File: src/rtl/id_ex_skid_reg.sv
// ---------------------------------------------------------------------------
// id_ex_skid_reg
//
// ID/EX pipeline register with a valid/ready handshake and a one-entry skid
// buffer. When EX back-pressures, one extra bundle is parked in SKID, so no
// instruction is ever dropped. The block also provides:
//   - synchronous flush, which turns the stage into a bubble
//   - a combinational load-use hazard flag for the hazard unit
//   - a saturating counter of back-pressure cycles, for performance debug
//
// Ports:
//   clk, rst            clock; synchronous active-high reset
//   i_valid / o_ready   upstream handshake (o_ready is registered: skid empty)
//   i_flush             discard held and incoming instructions this cycle
//   i_rs..i_operation   decoded instruction bundle from ID
//   o_valid / i_ready   downstream handshake
//   o_rs..o_operation   registered bundle presented to EX
//   o_dst               registered destination register (rt for addi/lw, else rd)
//   o_load_use          load in EX-stage register matches a source of ID bundle
//   o_stall_cnt         saturating count of cycles with i_valid && !o_ready
// ---------------------------------------------------------------------------
module id_ex_skid_reg #(
  parameter int unsigned   DATA_W      = 32,
  parameter int unsigned   REG_W       = 5,
  parameter int unsigned   OP_W        = 6,
  parameter logic [OP_W-1:0] NOP_OP    = 6'b111111,
  parameter logic [OP_W-1:0] ADDI_OP   = 6'b001000,
  parameter logic [OP_W-1:0] LW_OP     = 6'b100011,
  parameter int unsigned   STALL_CNT_W = 16
) (
  input  logic                   clk,
  input  logic                   rst,
  // Upstream (ID) side
  input  logic                   i_valid,
  output logic                   o_ready,
  input  logic                   i_flush,
  input  logic [REG_W-1:0]       i_rs,
  input  logic [REG_W-1:0]       i_rt,
  input  logic [REG_W-1:0]       i_rd,
  input  logic [REG_W-1:0]       i_res,
  input  logic [1:0]             i_ex,
  input  logic [2:0]             i_m,
  input  logic [1:0]             i_wb,
  input  logic [DATA_W-1:0]      i_valA,
  input  logic [DATA_W-1:0]      i_valB,
  input  logic [DATA_W-1:0]      i_imm,
  input  logic [DATA_W-1:0]      i_pc_plus4,
  input  logic [OP_W-1:0]        i_operation,
  // Downstream (EX) side
  output logic                   o_valid,
  input  logic                   i_ready,
  output logic [REG_W-1:0]       o_rs,
  output logic [REG_W-1:0]       o_rt,
  output logic [REG_W-1:0]       o_rd,
  output logic [REG_W-1:0]       o_res,
  output logic [1:0]             o_ex,
  output logic [2:0]             o_m,
  output logic [1:0]             o_wb,
  output logic [DATA_W-1:0]      o_valA,
  output logic [DATA_W-1:0]      o_valB,
  output logic [DATA_W-1:0]      o_imm,
  output logic [DATA_W-1:0]      o_pc_plus4,
  output logic [OP_W-1:0]        o_operation,
  output logic [REG_W-1:0]       o_dst,
  // Hazard / debug
  output logic                   o_load_use,
  output logic [STALL_CNT_W-1:0] o_stall_cnt
);

  typedef struct packed {
    logic [REG_W-1:0]  rs;
    logic [REG_W-1:0]  rt;
    logic [REG_W-1:0]  rd;
    logic [REG_W-1:0]  res;
    logic [REG_W-1:0]  dst;
    logic [1:0]        ex;
    logic [2:0]        m;
    logic [1:0]        wb;
    logic [DATA_W-1:0] val_a;
    logic [DATA_W-1:0] val_b;
    logic [DATA_W-1:0] imm;
    logic [DATA_W-1:0] pc_plus4;
    logic [OP_W-1:0]   operation;
  } bundle_t;

  bundle_t                out_q, out_d;
  bundle_t                skid_q, skid_d;
  bundle_t                in_bundle;
  bundle_t                bubble;
  logic                   out_valid_q, out_valid_d;
  logic                   skid_valid_q, skid_valid_d;
  logic [STALL_CNT_W-1:0] stall_cnt_q, stall_cnt_d;

  logic accept;
  logic drain;

  // Bubble: every field zero except the opcode, so EX sees a no-op even if it
  // ignores o_valid.
  always_comb begin
    bubble           = '0;
    bubble.operation = NOP_OP;
  end

  // Incoming bundle with the destination register resolved at capture time.
  always_comb begin
    in_bundle           = '0;
    in_bundle.rs        = i_rs;
    in_bundle.rt        = i_rt;
    in_bundle.rd        = i_rd;
    in_bundle.res       = i_res;
    in_bundle.ex        = i_ex;
    in_bundle.m         = i_m;
    in_bundle.wb        = i_wb;
    in_bundle.val_a     = i_valA;
    in_bundle.val_b     = i_valB;
    in_bundle.imm       = i_imm;
    in_bundle.pc_plus4  = i_pc_plus4;
    in_bundle.operation = i_operation;
    in_bundle.dst       = ((i_operation == ADDI_OP) || (i_operation == LW_OP)) ? i_rt : i_rd;
  end

  assign o_ready = !skid_valid_q;
  assign accept  = i_valid && o_ready;
  assign drain   = out_valid_q && i_ready;

  // Next-state for OUT and SKID.
  always_comb begin
    out_d        = out_q;
    out_valid_d  = out_valid_q;
    skid_d       = skid_q;
    skid_valid_d = skid_valid_q;

    if (i_flush) begin
      out_d        = bubble;
      out_valid_d  = 1'b0;
      skid_valid_d = 1'b0;
    end else if (!out_valid_q || drain) begin
      // OUT is free this cycle. A parked bundle has priority; accept cannot
      // happen while SKID is full because o_ready is low.
      if (skid_valid_q) begin
        out_d        = skid_q;
        out_valid_d  = 1'b1;
        skid_valid_d = 1'b0;
      end else if (accept) begin
        out_d       = in_bundle;
        out_valid_d = 1'b1;
      end else begin
        out_d       = bubble;
        out_valid_d = 1'b0;
      end
    end else if (accept) begin
      // OUT is stuck: park the new bundle.
      skid_d       = in_bundle;
      skid_valid_d = 1'b1;
    end
  end

  // Stall counter is intentionally not affected by flush.
  always_comb begin
    stall_cnt_d = stall_cnt_q;
    if (i_valid && !o_ready && (stall_cnt_q != '1)) begin
      stall_cnt_d = stall_cnt_q + STALL_CNT_W'(1);
    end
  end

  always_ff @(posedge clk) begin
    if (rst) begin
      out_q        <= bubble;
      out_valid_q  <= 1'b0;
      skid_q       <= bubble;
      skid_valid_q <= 1'b0;
      stall_cnt_q  <= '0;
    end else begin
      out_q        <= out_d;
      out_valid_q  <= out_valid_d;
      skid_q       <= skid_d;
      skid_valid_q <= skid_valid_d;
      stall_cnt_q  <= stall_cnt_d;
    end
  end

  assign o_valid     = out_valid_q;
  assign o_rs        = out_q.rs;
  assign o_rt        = out_q.rt;
  assign o_rd        = out_q.rd;
  assign o_res       = out_q.res;
  assign o_ex        = out_q.ex;
  assign o_m         = out_q.m;
  assign o_wb        = out_q.wb;
  assign o_valA      = out_q.val_a;
  assign o_valB      = out_q.val_b;
  assign o_imm       = out_q.imm;
  assign o_pc_plus4  = out_q.pc_plus4;
  assign o_operation = out_q.operation;
  assign o_dst       = out_q.dst;
  assign o_stall_cnt = stall_cnt_q;

  // Load in the EX-bound slot whose destination is read by the ID bundle.
  // Register 0 is hard-wired, so it never creates a hazard.
  assign o_load_use = out_valid_q && (out_q.operation == LW_OP) && (out_q.dst != '0) &&
                      i_valid && ((i_rs == out_q.dst) || (i_rt == out_q.dst));

endmodule

File: config.mk
export PLATFORM = ihp-sg13g2
export DESIGN_NAME = id_ex_skid_reg
export DESIGN_NICKNAME = d
export VERILOG_FILES = /design/src/rtl/id_ex_skid_reg.sv
export SDC_FILE = /design/constraint.sdc
export NUM_CORES = 1
export LEC_CHECK = 0
export ABC_AREA = 1
export BUFFER_PORTS_ARGS = -buffer_cell sg13g2_buf_2
export CORE_MARGIN = 24
export CORE_UTILIZATION = 50
export DETAILED_ROUTE_END_ITERATION = 7
export GPL_TIMING_DRIVEN = 0
export PLACE_DENSITY = 0.8
export SYNTH_ARGS = -nofsm -noshare
export SYNTH_HDL_FRONTEND = slang
export SYNTH_SLANG_ARGS = --single-unit
File: constraint.sdc
create_clock -name clk -period 1.7 [get_ports clk]
set_clock_uncertainty 0.05 [all_clocks]
set_input_delay 0.34 -clock clk [delete_from_list [all_inputs] [get_ports clk]]
set_output_delay 0.34 -clock clk [all_outputs]
set_load 0.03 [all_outputs]
File: ihp-sg13g2_excerpts/config.mk
# From ihp-sg13g2/config.mk (excerpt)
# A value set with ?= is a default, which the design's own settings replace.
export DONT_USE_CELLS += \
sg13g2_lgcp_1 \
sg13g2_sighold \
sg13g2_slgcp_1 \
sg13g2_dfrbp_2
export IO_PLACER_V ?= Metal2
export IO_PLACER_H ?= Metal3
export CORE_MARGIN ?= 17.5
export PLACE_DENSITY ?= 0.65
export MIN_ROUTING_LAYER    ?= Metal2
export MAX_ROUTING_LAYER    ?= Metal5
File: ihp-sg13g2_excerpts/tech.lef
# From ihp-sg13g2/lef/sg13g2_tech.lef (excerpt)
LAYER Metal1
  TYPE ROUTING ;
  DIRECTION HORIZONTAL ;
  PITCH 0.42 ;
  WIDTH 0.16 ;
END Metal1
LAYER Metal2
  TYPE ROUTING ;
  DIRECTION VERTICAL ;
  PITCH 0.48 ;
  WIDTH 0.20 ;
END Metal2
LAYER Metal3
  TYPE ROUTING ;
  DIRECTION HORIZONTAL ;
  PITCH 0.42 ;
  WIDTH 0.20 ;
END Metal3
LAYER Metal4
  TYPE ROUTING ;
  DIRECTION VERTICAL ;
  PITCH 0.48 ;
  WIDTH 0.20 ;
END Metal4
LAYER Metal5
  TYPE ROUTING ;
  DIRECTION HORIZONTAL ;
  PITCH 0.42 ;
  WIDTH 0.20 ;
END Metal5
# From ihp-sg13g2/lef/sg13g2_stdcell.lef (excerpt)
SITE CoreSite
  CLASS CORE ;
  SIZE 0.48 BY 3.78 ;
END CoreSite
File: ihp-sg13g2_excerpts/setRC.tcl
# From ihp-sg13g2/setRC.tcl (excerpt)
# Resistance in kohm and capacitance in pF, per um of wire. Final timing uses extracted values instead.
set_layer_rc -layer Metal2 -resistance 2.53519E-03 -capacitance 1.69121E-04
set_layer_rc -layer Metal3 -resistance 1.54329E-03 -capacitance 1.82832E-04
set_layer_rc -layer Metal4 -resistance 6.31424E-04 -capacitance 1.66454E-04
set_layer_rc -layer Metal5 -resistance 6.84051E-04 -capacitance 8.57431E-05
set_wire_rc -signal -resistance 2.07259E-03 -capacitance 1.73072E-04
set_wire_rc -clock -resistance 2.48603E-03 -capacitance 1.44812E-04
File: ihp-sg13g2_excerpts/cells.lib
/* An excerpt, not the whole library; the values are those that the flow read. Cells: for some kinds
   of gate, the type with the most total area after synthesis of the first run. It also covers part
   of the worst setup path after layout of the first run. Some of that path's arcs have their delay
   table, in full. Everything else is left out. */
/* ihp-sg13g2/lib/sg13g2_stdcell_typ_1p20V_25C.lib */
library (sg13g2_stdcell_typ_1p20V_25C) {
  delay_model : table_lookup;
  capacitive_load_unit (1,pf);
  leakage_power_unit : "1pW";
  time_unit : "1ns";
  voltage_unit : "1V";
  nom_temperature : 25;
  nom_voltage : 1.2;
  operating_conditions (sg13g2_stdcell_typ_1p20V_25C) {
    process : 1;
    temperature : 25;
    voltage : 1.2;
  }
  lu_table_template (TIMING_DELAY_7x7ds1) {
    variable_1 : input_net_transition;
    variable_2 : total_output_net_capacitance;
  }
  cell (sg13g2_a21oi_1) {
    area : 9.072;
    cell_leakage_power : 114.477;
    pin (Y) {
      direction : "output";
      function : "!((A1*A2)+B1)";
    }
    pin (A1) {
      direction : "input";
      capacitance : 0.00301392;
    }
    pin (A2) {
      direction : "input";
      capacitance : 0.00304949;
    }
    pin (B1) {
      direction : "input";
      capacitance : 0.00287829;
    }
  }
  cell (sg13g2_buf_1) {
    area : 7.2576;
    cell_leakage_power : 110.317;
    pin (X) {
      direction : "output";
      function : "A";
    }
    pin (A) {
      direction : "input";
      capacitance : 0.00226339;
    }
  }
  cell (sg13g2_buf_4) {
    area : 14.5152;
    pin (X) {
      direction : "output";
      function : "A";
      timing () {
        related_pin : "A";
        timing_sense : positive_unate;
        timing_type : combinational;
        cell_fall (TIMING_DELAY_7x7ds1) {
          index_1 ("0.0186, 0.0966, 0.174, 0.3294, 0.6408, 1.263, 2.5074");
          index_2 ("0.001, 0.0936, 0.156, 0.2592, 0.432, 0.72, 1.2");
          values ( \
            "0.0624446, 0.126646, 0.162059, 0.219971, 0.3164, 0.47678, 0.744084", \
            "0.0998451, 0.165055, 0.200625, 0.258456, 0.354944, 0.515315, 0.782426", \
            "0.124525, 0.191821, 0.227359, 0.285247, 0.381483, 0.541902, 0.809068", \
            "0.159644, 0.231784, 0.267445, 0.325087, 0.421314, 0.581694, 0.848629", \
            "0.206049, 0.287523, 0.324136, 0.381138, 0.476863, 0.636349, 0.903047", \
            "0.260422, 0.356317, 0.393672, 0.451581, 0.546171, 0.704788, 0.970741", \
            "0.316414, 0.433542, 0.476436, 0.536923, 0.632485, 0.792146, 1.05667" \
          );
        }
      }
    }
    pin (A) {
      direction : "input";
      capacitance : 0.00370215;
    }
  }
  cell (sg13g2_dfrbpq_1) {
    area : 48.9888;
    cell_leakage_power : 510.516;
    pin (Q) {
      direction : "output";
      function : "IQ";
    }
    pin (CLK) {
      direction : "input";
      capacitance : 0.00276968;
    }
    pin (D) {
      direction : "input";
      capacitance : 0.00141962;
    }
    pin (RESET_B) {
      direction : "input";
      capacitance : 0.00508666;
    }
    ff (IQ,IQN) {
      clear : "RESET_B'";
      clocked_on : "CLK";
      next_state : "D";
    }
  }
  cell (sg13g2_nand2_2) {
    area : 10.8864;
    pin (Y) {
      direction : "output";
      function : "!(A*B)";
      timing () {
        related_pin : "B";
        timing_sense : negative_unate;
        timing_type : combinational;
        cell_fall (TIMING_DELAY_7x7ds1) {
          index_1 ("0.0186, 0.0966, 0.174, 0.3294, 0.6408, 1.263, 2.5074");
          index_2 ("0.001, 0.0468, 0.078, 0.1296, 0.216, 0.36, 0.6");
          values ( \
            "0.0335398, 0.133185, 0.199677, 0.309473, 0.493418, 0.799786, 1.31017", \
            "0.0573555, 0.170153, 0.237361, 0.347459, 0.53152, 0.838136, 1.34871", \
            "0.0707263, 0.201703, 0.271956, 0.383336, 0.567648, 0.874229, 1.38559", \
            "0.0874377, 0.253501, 0.332187, 0.450887, 0.638709, 0.946017, 1.45676", \
            "0.109149, 0.33448, 0.431088, 0.567201, 0.771483, 1.08904, 1.60204", \
            "0.141235, 0.454795, 0.580609, 0.752435, 0.993675, 1.34648, 1.8855", \
            "0.190172, 0.620193, 0.797667, 1.02807, 1.33693, 1.76615, 2.37824" \
          );
        }
      }
    }
    pin (A) {
      direction : "input";
      capacitance : 0.00559162;
    }
    pin (B) {
      direction : "input";
      capacitance : 0.00571313;
    }
  }
  cell (sg13g2_nor3_2) {
    area : 16.3296;
    pin (Y) {
      direction : "output";
      function : "!(A+B+C)";
      timing () {
        related_pin : "C";
        timing_sense : negative_unate;
        timing_type : combinational;
        cell_rise (TIMING_DELAY_7x7ds1) {
          index_1 ("0.0186, 0.0966, 0.174, 0.3294, 0.6408, 1.263, 2.5074");
          index_2 ("0.001, 0.0468, 0.078, 0.1296, 0.216, 0.36, 0.6");
          values ( \
            "0.0462979, 0.253526, 0.390759, 0.617562, 0.997037, 1.62928, 2.68308", \
            "0.0695274, 0.282839, 0.420789, 0.648393, 1.02916, 1.66096, 2.71514", \
            "0.0837911, 0.313448, 0.451341, 0.678827, 1.05892, 1.69223, 2.74592", \
            "0.103388, 0.372808, 0.514885, 0.74282, 1.1224, 1.75539, 2.80949", \
            "0.131708, 0.469908, 0.631673, 0.872589, 1.25616, 1.88833, 2.94145", \
            "0.171893, 0.606864, 0.806901, 1.08925, 1.50625, 2.1514, 3.20189", \
            "0.229713, 0.794729, 1.05377, 1.40776, 1.91268, 2.63493, 3.73142" \
          );
        }
      }
    }
    pin (A) {
      direction : "input";
      capacitance : 0.00575969;
    }
    pin (B) {
      direction : "input";
      capacitance : 0.0057518;
    }
    pin (C) {
      direction : "input";
      capacitance : 0.00557185;
    }
  }
  cell (sg13g2_o21ai_1) {
    area : 9.072;
    cell_leakage_power : 126.64;
    pin (Y) {
      direction : "output";
      function : "!((A1+A2)*B1)";
    }
    pin (A1) {
      direction : "input";
      capacitance : 0.00337155;
    }
    pin (A2) {
      direction : "input";
      capacitance : 0.0033406;
    }
    pin (B1) {
      direction : "input";
      capacitance : 0.00320963;
    }
  }
}
Cells and area after synthesis of the first run, for the excerpt's cell types

Cells by type:

| library cell     | number | area (µm²) |
|---|---|---|
| dfrbpq_1         | 350    | 17146.1 |
| a21oi_1          | 353    | 3202.4 |
| o21ai_1          | 335    | 3039.1 |
| buf_1            | 152    | 1103.2 |
| nor3_2           | 3      | 49.0 |
| nand2_2          | 2      | 21.8 |
| buf_4            | 1      | 14.5 |
| other types (19) | 547    | 4508.6 |
| total            | 1743   | 29084.6 |

Slew, load and delay along the final worst setup path of the first run

Extracted parasitics: loads include the wires, and delays are computed at the effective capacitance, not at the whole load.

Path type: register to register
Launch clock arrival: 0.3197 ns

Arcs:

| library cell | arc    | transitions | wire delay to the input (ns) | input transition (ns) | fanout | load (pF) | cell delay (ns) | output arrival (ns) |
|---|---|---|---|---|---|---|---|---|
| dfrbpq_2     | CLK->Q | rise->rise  | 0.0000                       | 0.0254                | 2      | 0.0140    | 0.1909          | 0.5107 |
| nand2_2      | B->Y   | rise->fall  | 0.0002                       | 0.0417                | 2      | 0.0141    | 0.0702          | 0.5811 |
| nor3_2       | C->Y   | fall->rise  | 0.0002                       | 0.0555                | 2      | 0.0109    | 0.1027          | 0.6840 |
| nand4_1      | A->Y   | rise->fall  | 0.0002                       | 0.1048                | 2      | 0.0119    | 0.1767          | 0.8609 |
| nor3_2       | B->Y   | fall->rise  | 0.0002                       | 0.1669                | 2      | 0.0133    | 0.1616          | 1.0227 |
| nand4_1      | A->Y   | rise->fall  | 0.0002                       | 0.1274                | 2      | 0.0122    | 0.1870          | 1.2099 |
| nor3_2       | C->Y   | fall->rise  | 0.0002                       | 0.1733                | 2      | 0.0104    | 0.1308          | 1.3408 |
| nand3_1      | A->Y   | rise->fall  | 0.0002                       | 0.1182                | 1      | 0.0061    | 0.1090          | 1.4499 |
| buf_4        | A->X   | fall->fall  | 0.0001                       | 0.0868                | 3      | 0.0231    | 0.1106          | 1.5606 |
| buf_8        | A->X   | fall->fall  | 0.0003                       | 0.0333                | 2      | 0.0299    | 0.0802          | 1.6410 |
| buf_16       | A->X   | fall->fall  | 0.0001                       | 0.0265                | 8      | 0.0344    | 0.0727          | 1.7139 |
| nand3_1      | A->Y   | fall->rise  | 0.0000                       | 0.0224                | 1      | 0.0053    | 0.0391          | 1.7530 |
| nand2_1      | A->Y   | rise->fall  | 0.0000                       | 0.0484                | 1      | 0.0056    | 0.0595          | 1.8125 |
| nor2_1       | B->Y   | fall->rise  | 0.0001                       | 0.0597                | 1      | 0.0028    | 0.0588          | 1.8714 |

Arrival time: 1.8714 ns
Data required time: 1.8449 ns
Setup slack: -0.0265 ns

==> flow_summary.toml, run 1 <==
[run]
maxCapViolCount = 0

[final_layout]
drive_gt1_share_pct = 18.7
final_area_um2 = 38800
utilization_pct = 67.6
syn_to_final_growth_pct = 33.3
num_antenna_cells = 0
fin_nets = 2832

[detailed_routing]
ant_nets = 0
viasPerCell = 5.88
drt_pass1_iterations = 5
dr_total_vias = 15700
postRouteWirelength_um = 82700
top_layer_used = "Metal5"
drc = 0
dr_wl_metal3_um = 35300
detail_route.wl_per_cell_um = 31.0
wl_metal4_um = 4760
drt_first_iter_violations = 1019
wirelength_metal2_um = 42700

[clock_tree]
cts_tree = "built"
cts_hold_buf = 0
htree_levels = 3
cts.sink_count = 350
cts_buffers = 53
clkTransAtPathRegs_ns = 0.03
clock_tree.root_cell = "buf_8"
clockBufferDepth = 3
clock_latency_ns = 0.32

[worst_hold_path]
hp-class = "input pin to flop"

[timing]
worst_slew_pin_slew_ns = 0.284
finalCritPeriodShare_pct = 102
drv_fanout = 0
hold_slack_ns = 0.150
slew_headroom_pct = 88.7
hold_violations = 0
min_period_ns = 1.73
worst_slack_ns = -0.0265
setup_violations = 12
drv_slew = 0
rsz0062_at_grt = "yes"
fmax_ghz = 0.579

[yosys]
synth_seq_cells = 350
syn_inst = 1743
syn_avg_cell_area_um2 = 16.7
syn_area_um2 = 29100
yosysSeqAreaShare_pct = 59.0
yosysWarnings = 1
ys_types = 26

[critical_path]
worstPathArrival_ns = 1.87
crit_fanout = 8
cp.required_ns = 1.84
path_class = "flop to flop"
startpoint_type = "flop"
crit_slowest_cell = "dfrbpq_2"
end_kind = "flop"
crit_chain = "nand2_2, nor3_2, nand4_1, nor3_2, nand4_1, nor3_2, nand3_1, buf_4, buf_8, buf_16, nand3_1, nand2_1, nor2_1"
cp_slowest_stage_delay_ns = 0.19
crit_path_frequent_cell = "nor3_2"

[pwr]
leakagePower_uw = 1.40
power_density_nw_per_um2 = 502
peakVddDrop_v = 0.00921

[die]
nWellTaps = 0
boundaryPins = 351
dieArea_um2 = 83600
die-width_um = 289
coreArea_um2 = 57400
die_h_um = 289
start_util_pct = 50.7
rows = 63

[grt]
grt_use_total_pct = 12.6
gr-total-overflow = 0
antenna_found_initial = 0
grt_pass1_vias = 15700
grt_pass1_wl_um = 121000
grt_max_degree = 11

[placement]
port_buffers = 350
place_hpwl_um = 66700
place_area_um2 = 35900
gp_congestion = 0.581

[outcome]
status = "finished, violations left"
violations = "negative setup slack"
[metal layers]
metal / up-vias / track usage, %
Metal2: 7305 / 31.7
Metal5: - / 0
Metal4: 2 / 1.00
Metal1: 7789 / -
Metal3: 585 / 18.9
[flip-flops by register name (all words and copies together), names as in the netlist, 2 cells and up]
register     count
o_dst            5
o_ex             2
o_imm           32
o_m              3
o_operation      6
o_pc_plus4      32
o_rd             5
o_res            5
o_rs             5
o_rt             5
o_stall_cnt     16
o_valA          32
o_valB          32
o_wb             2
skid_q         166
[cells in the mapped netlist]
library cell  number  area share [%]
nand4_1            5            0.19
nor3_2             3            0.17
inv_4              1           0.037
xnor2_1           15            0.75
inv_1            189             3.5
nand3_1           16            0.50
nor3_1             1           0.031
dfrbpq_1         350              59
nor4_1             2           0.075
nor2_2             9            0.34
a21oi_1          353              11
buf_1            152             3.8
inv_2              1           0.025
nand2_1          105             2.6
nand2_2            2           0.075
buf_2              1           0.031
nand2b_1          17            0.53
inv_8              1           0.062
buf_8              1           0.081
or4_1              1           0.050
nor2_1            94             2.3
a22oi_1            5            0.19
a221oi_1          82             4.1
tiehi              1           0.025
buf_4              1           0.050
o21ai_1          335              10
[cells by family after synthesis]
kind of cell,Yosys count,share of synthesized area (%)
flip-flops,350,59.0
XOR/XNOR,15,0.749
other,1,0.0250
AND/OR/NAND/NOR,255,6.92
AO/OA/AOI/OAI,775,25.7
buffers and inverters,347,7.62
[through the flow]
stage                     worst slack, ns  total power [uW]  setup TNS [ns]  std cells
after floorplan                   -0.0526             12100          -0.683       2092
after detailed placement           -0.775             12600         -145.06       2590
after CTS                         -0.0610             19400          -0.465       2666
after global routing               -0.119             19900           -1.40       2669
final                             -0.0265             19500          -0.115       2669
after global placement             -0.412             12500          -86.39       2442
[worst max-delay path, delay by kind of cell (launching register included)]
family	cells	cell delay [ns]
buf+inv	3	0.26
flops	1	0.19
simple gates	10	1.10
[path summary, 6_finish.rpt]
| kind | from | endpoint | slack [ns] | cells after the start |
|---|---|---|---|---|
| setup reg to reg | o_stall_cnt[1]$_SDFFE_PP0P_ | o_stall_cnt[6]$_SDFFE_PP0P_ | -0.03 | 13 |
| setup / recovery | o_stall_cnt[1]$_SDFFE_PP0P_ | o_stall_cnt[6]$_SDFFE_PP0P_ | -0.03 | 13 |
| hold / removal | i_res[3] | o_res[3]$_SDFFE_PP0P_ | 0.15 | 3 |
| hold reg to reg | skid_q[118]$_SDFFE_PP0P_ | skid_q[118]$_SDFFE_PP0P_ | 0.23 | 2 |
[report_power, final]
group	total [uW]	switching, uW	internal, uW
clock	6890	2420	4470
combinational	1150	778	369
sequential	11400	71.1	11400
[cell usage in the layout (no fill, tap or decap), types with 2 or more instances in the layout]
cell / n
nand4_1: 5
xnor2_1: 15
dfrbpq_2: 10
nor2_2: 12
nor3_2: 3
buf_1: 277
nand3_1: 16
buf_2: 380
inv_1: 185
buf_16: 50
nor2_1: 91
a22oi_1: 5
nand2b_1: 17
a21oi_1: 349
dfrbpq_1: 340
inv_2: 5
inv_8: 2
a21oi_2: 4
nand2_1: 99
a221oi_1: 82
nand2_2: 8
buf_4: 11
buf_8: 13
o21ai_1: 335
tiehi: 350
[area by class of cell]
cell class / count / area, um^2
fillers: 2791 / 18600
flip-flops and latches: 350 / 17200
multi-input cells: 1045 / 9780
repair buffers: 519 / 4630
tie cells: 350 / 2540
clock buffers: 57 / 2390
plain buffers: 155 / 1170
inverters: 192 / 1080
clock inverters: 1 / 7.26
[timing repair]
action	4_1_cts	5_1_grt
setup buffers	20	4
gates resized for setup	50	38
cloned	0	0
pin swaps	16	12
setup endpoints to repair	263	273
No activity file was read; power rests on OpenSTA's default activity.
==> run 2: changes to the inputs <==
--- a/config.mk
+++ b/config.mk
@@ -8,10 +8,10 @@
 export ABC_AREA = 1
 export BUFFER_PORTS_ARGS = -buffer_cell sg13g2_buf_2
 export CORE_MARGIN = 24
-export CORE_UTILIZATION = 50
+export CORE_UTILIZATION = 55
 export DETAILED_ROUTE_END_ITERATION = 7
 export GPL_TIMING_DRIVEN = 0
-export PLACE_DENSITY = 0.8
+export PLACE_DENSITY = 0.84
 export SYNTH_ARGS = -nofsm -noshare
 export SYNTH_HDL_FRONTEND = slang
 export SYNTH_SLANG_ARGS = --single-unit
==> constraint.sdc (replaced) <==
create_clock -name clk -period 1.6 [get_ports clk]
set_clock_uncertainty 0.05 [all_clocks]
set_input_delay 0.32 -clock clk [delete_from_list [all_inputs] [get_ports clk]]
set_output_delay 0.32 -clock clk [all_outputs]
set_load 0.03 [all_outputs]
==> run 2 against run 1 <==
The run still ends with negative setup slack unresolved. Global-route usage increased by 1.5 points. Clock power grew 6.7%. Fmax fell by 7.6%. Wire length rose by 3.5%. Critical path depth up 5. Design area up 1.2%. Sequential share of layout area fell by 0.53 points. Worst hold slack got worse by 0.022 ns. Count of clock-buffer cells in the layout stayed put. Cell count grew 1.5%. Register-to-register slack got worse by 0.24 ns. Combinational power up 8%.
==> flow_summary.toml, run 2 (synthesis gave the netlist of run 1 again) <==
[critical_path]
critPathCapture = "o_stall_cnt[5]$_SDFFE_PP0P_"
reg2reg_to = "o_stall_cnt[5]$_SDFFE_PP0P_"
ff2ff_setup_slack_ns = -0.27
r2r_start = "o_stall_cnt[1]$_SDFFE_PP0P_"
crit_fanout = 3
cp.required_ns = 1.76
startpoint = "o_stall_cnt[1]$_SDFFE_PP0P_"
startpoint_type = "flop"
worstPathArrival_ns = 2.03
path_class = "flop to flop"
reg2reg_depth = 18
end_kind = "flop"

[placement]
preCtsSetupSlack_ns = -0.743
port_buffers = 350
gp_congestion = 0.588
place_hpwl_um = 66600

[grt]
gr-total-overflow = 0
grt_pass1_wl_um = 125000
grt_use_total_pct = 14.1
grt_max_degree = 11
antenna_found_initial = 0
grt_pass1_vias = 16000

[die]
die-width_um = 278
die_h_um = 278
rows = 60
boundaryPins = 351
dieArea_um2 = 77300
nWellTaps = 0
coreArea_um2 = 52100
start_util_pct = 55.8

[pwr]
p_int_uw = 17200
switching_power_uw = 3520
peakVddDrop_v = 0.00860
swShare_pct = 17.0
leakagePower_uw = 1.06
power_density_nw_per_um2 = 529
p_seq_share_pct = 58.5
clock_power_share_pct = 35.5
pwr-share-comb_pct = 6.0

[run]
maxCapViolCount = 0

[timing]
hold_violations = 0
drv_fanout = 0
setup_violations = 15
worst_slack_ns = -0.270
drv_slew = 0
fin_tns_setup_ns = -3.22
slew_headroom_pct = 85.4
rsz0062_at_grt = "yes"
worst_slew_pin_slew_ns = 0.365
finalCritPeriodShare_pct = 117
fmax_ghz = 0.535
min_period_ns = 1.87

[detailed_routing]
postRouteWirelength_um = 85600
ant_nets = 0
detail_route.wl_per_cell_um = 31.6
dr_total_vias = 16500
drt_pass1_iterations = 5
drt_first_iter_violations = 1381
viasPerCell = 6.09
drc = 0

[final_layout]
drive_gt1_share_pct = 19.3
num_antenna_cells = 0
fin_nets = 2871
syn_to_final_growth_pct = 34.9
largest_reg_flops = 166
top_register = "skid_q"
layout_commonest_cell = "buf_2"
final_cell_mix = "buf_2, tiehi, a21oi_1, dfrbpq_1, o21ai_1"

[clock_tree]
clkTransAtPathRegs_ns = 0.03
cts.sink_count = 350
cts_tree = "built"
cts_buffers = 53
htree_levels = 3
clock_latency_ns = 0.32
cts_hold_buf = 0
clockBufferDepth = 3
clock_tree.root_cell = "buf_8"

[outcome]
violations = "negative setup slack"
status = "finished, violations left"

[worst_hold_path]
hp-class = "input pin to flop"
==> run 2: routing by layer <==
metal   GRT usage [%]  routed length [um]  part of all wire [%]
Metal2           36.1               43600                    51
Metal3           20.7               35100                    41
Metal4           1.22                6780                   7.9
Metal5              0                 111                  0.13
==> run 2: how the worst min path moves through the flow <==
stage                        startpoint                       end  slack [ns]  cells past startpoint
3_3_place_gp   skid_q[119]$_SDFFE_PP0P_  skid_q[119]$_SDFFE_PP0P_        0.23                      2
3_5_place_dp    skid_q[98]$_SDFFE_PP0P_   skid_q[98]$_SDFFE_PP0P_        0.23                      2
5_1_grt                         i_wb[0]      o_wb[0]$_SDFFE_PP0P_        0.10                      3
6_report                     i_valB[19]   o_valB[19]$_SDFFE_PP0P_        0.13                      3
4_1_cts                      i_valB[19]   o_valB[19]$_SDFFE_PP0P_         0.1                      3
2_1_floorplan   skid_q[37]$_SDFFE_PP0P_   skid_q[37]$_SDFFE_PP0P_        0.22                      2
==> run 2: final cells by class <==
type,instances,area (um^2)
Buffer,155,1180
Clock buffer,57,2390
Clock inverter,1,7.26
Fill cell,2292,12900
Inverter,192,1080
Multi-Input combinational cell,1045,9810
Sequential cell,350,17200
Tie cell,350,2540
Timing Repair Buffer,558,5060
==> run 2: metrics by stage <==
| step | utilization, % | area (um^2) | power, uW | hold WS (ns) | instances |
|---|---|---|---|---|---|
| floorplan | - | 31600 | 12800 | 0.216 | 2092 |
| global placement | 66.7 | 34800 | 13300 | 0.225 | 2442 |
| detailed placement | 68.8 | 35900 | 13400 | 0.229 | 2589 |
| CTS | 74.7 | 38900 | 20600 | 0.0958 | 2709 |
| global route | 75.2 | 39200 | 21100 | 0.100 | 2708 |
| finish | 75.2 | 39200 | 20700 | 0.129 | 2708 |
==> run 2: power groups by stage <==
stage | logic (uW) | registers (uW) | clock network [uW]
detailed placement | 1170 | 12200 | 0
floorplan | 492 | 12300 | 0
global placement | 1080 | 12200 | 0
finish | 1240 | 12100 | 7350
CTS | 1190 | 12100 | 7320
global route | 1360 | 12100 | 7630
==> run 2: what timing repair did <==
action	in CTS	in global routing
resized for setup	58	69
setup endpoints to repair	311	280
setup buffers	66	14
pin swaps	19	23
==> run 2: critical path, stage by stage (launching register included) <==
cell	delay (ns)
dfrbpq_2	0.19
nand2_2	0.07
nor3_2	0.12
buf_1	0.10
buf_1	0.08
buf_1	0.09
buf_1	0.09
buf_1	0.09
buf_1	0.09
buf_1	0.08
buf_1	0.07
buf_1	0.06
buf_1	0.07
buf_2	0.10
nand2_2	0.07
xnor2_1	0.10
nand3_1	0.14
nand2_2	0.06
nor2_2	0.04
==> run 3: changes to the inputs <==
--- a/config.mk
+++ b/config.mk
@@ -9,9 +9,10 @@
 export BUFFER_PORTS_ARGS = -buffer_cell sg13g2_buf_2
 export CORE_MARGIN = 24
 export CORE_UTILIZATION = 55
+export CTS_CLUSTER_SIZE = 7
 export DETAILED_ROUTE_END_ITERATION = 7
 export GPL_TIMING_DRIVEN = 0
-export PLACE_DENSITY = 0.84
+export PLACE_DENSITY = 0.93
 export SYNTH_ARGS = -nofsm -noshare
 export SYNTH_HDL_FRONTEND = slang
 export SYNTH_SLANG_ARGS = --single-unit
==> run 3 against run 2 <==
The flow still finishes with violations (negative setup slack). Combinational power about the same. Critical path depth down 4. Sequential power about the same. Critical endpoint is now o_stall_cnt[9]$_SDFFE_PP0P_. Via count up 3.8%. Worst hold slack worse by 0.0099 ns.
==> flow_summary.toml, run 3 (synthesis gave the netlist of run 1 again) <==
[timing]
slew_headroom_pct = 88.6
drv_slew = 0
rsz0062_at_grt = "yes"
min_period_ns = 1.78
hold_slack_ns = 0.119
fmax_ghz = 0.562
hold_violations = 0
finalCritPeriodShare_pct = 111
worst_slack_ns = -0.181
worst_slew_pin_slew_ns = 0.287
setup_violations = 15
drv_fanout = 0
fin_tns_setup_ns = -2.12

[detailed_routing]
wl_metal4_um = 9900
dr_total_vias = 17100
drt_first_iter_violations = 1672
wirelength_metal2_um = 44100
ant_nets = 0
viasPerCell = 6.34
detail_route.wl_per_cell_um = 33.2
dr_wl_metal3_um = 35300
top_layer_used = "Metal5"
drc = 0
postRouteWirelength_um = 89600
drt_pass1_iterations = 5

[final_layout]
nFillCells = 2101
layout_commonest_cell = "buf_2"
syn_to_final_growth_pct = 35.3
final_cell_mix = "buf_2, tiehi, a21oi_1, dfrbpq_1, o21ai_1"
top_register = "skid_q"
final_cells = 2697
largest_reg_flops = 166
fin_nets = 2854
final_area_um2 = 39400
num_antenna_cells = 0
drive_gt1_share_pct = 19.6
register_area_um2 = 17200
multi_input_area_um2 = 9780

[pwr]
peakVddDrop_v = 0.0138
power_density_nw_per_um2 = 551
leakagePower_uw = 1.10

[grt]
grt_pass1_vias = 16200
grt_use_total_pct = 14.7
grt_max_degree = 11
gr-total-overflow = 0
grt_pass1_wl_um = 129000
antenna_found_initial = 0

[clock_tree]
clkTransAtPathRegs_ns = 0.03
cts.sink_count = 350
htree_levels = 3
clock_latency_ns = 0.33
clock_tree.root_cell = "buf_8"
cts_buffers = 59
cts_tree = "built"
clockBufferDepth = 3
cts_hold_buf = 0

[worst_hold_path]
hold_end = "o_imm[30]$_SDFFE_PP0P_"
holdPathStages = 3
hold_start = "i_imm[30]"
hp-class = "input pin to flop"

[outcome]
violations = "negative setup slack"
status = "finished, violations left"

[placement]
gp_congestion = 0.590
place_area_um2 = 35900
place_inst = 2590
port_buffers = 350
preCtsSetupSlack_ns = -0.789
place_hpwl_um = 68100

[die]
boundaryPins = 351
nWellTaps = 0
die_h_um = 278
die-width_um = 278
dieArea_um2 = 77300
start_util_pct = 55.8
coreArea_um2 = 52100
rows = 60

[critical_path]
startpoint_type = "flop"
reg2reg_depth = 14
crit_fanout = 8
ff2ff_setup_slack_ns = -0.18
cp.required_ns = 1.76
reg2reg_to = "o_stall_cnt[9]$_SDFFE_PP0P_"
path_class = "flop to flop"
startpoint = "o_stall_cnt[1]$_SDFFE_PP0P_"
r2r_start = "o_stall_cnt[1]$_SDFFE_PP0P_"
worstPathArrival_ns = 1.94
end_kind = "flop"

[run]
maxCapViolCount = 0
run 3: worst max-delay path, cell delays in order, from the launching register on:
cell      delay (ns)
dfrbpq_2        0.19
nand2_2         0.07
nor3_2          0.08
nand4_1         0.10
buf_2           0.11
nor3_2          0.12
nand4_1         0.19
nor3_2          0.14
nand3_1         0.13
buf_4           0.12
buf_8           0.08
buf_16          0.07
nand3_1         0.05
nand2_1         0.07
nor2_1          0.07
run 3: layout make-up:
class                      instances  area share (%)
inverter                         192            2.76
clock buffer                      70            7.09
sequential                       350            43.6
timing repair buffer             536            12.3
tie                              350            6.46
multi-input combinational       1045            24.9
buffer                           154            2.94
run 3: worst max-delay path by stage:
| stage | to |
|---|---|
| floorplan | o_stall_cnt[9]$_SDFFE_PP0P_ |
| global placement | skid_q[93]$_SDFFE_PP0P_ |
| detailed placement | skid_q[155]$_SDFFE_PP0P_ |
| CTS | o_stall_cnt[9]$_SDFFE_PP0P_ |
| global route | o_stall_cnt[9]$_SDFFE_PP0P_ |
| finish | o_stall_cnt[9]$_SDFFE_PP0P_ |
run 3: per-layer routing:
metal | vias up | GRT usage [%]
Metal2 | 7976 | 38.2
Metal4 | 24 | 2.07
Metal1 | 7831 | -
Metal3 | 1267 | 20.6
Metal5 | - | 0.0759
run 3: power by group:
group          internal (uW)  switching, uW
Sequential             12100           77.4
Clock                   5490           2770
Combinational            399            870
run 3: metrics by stage:
stage,util (%),total power [uW]
finish,75.5,21700
floorplan,-,12800
global placement,66.7,13300
CTS,75.1,21600
detailed placement,68.8,13400
global route,75.5,22100
run 3: timing repair:
item                       in CTS  in global routing
setup endpoints to repair     291                274
gates resized for setup        64                 49
setup buffers                  31                  9
hold endpoints to repair        0                  0
pin swaps                      18                 16
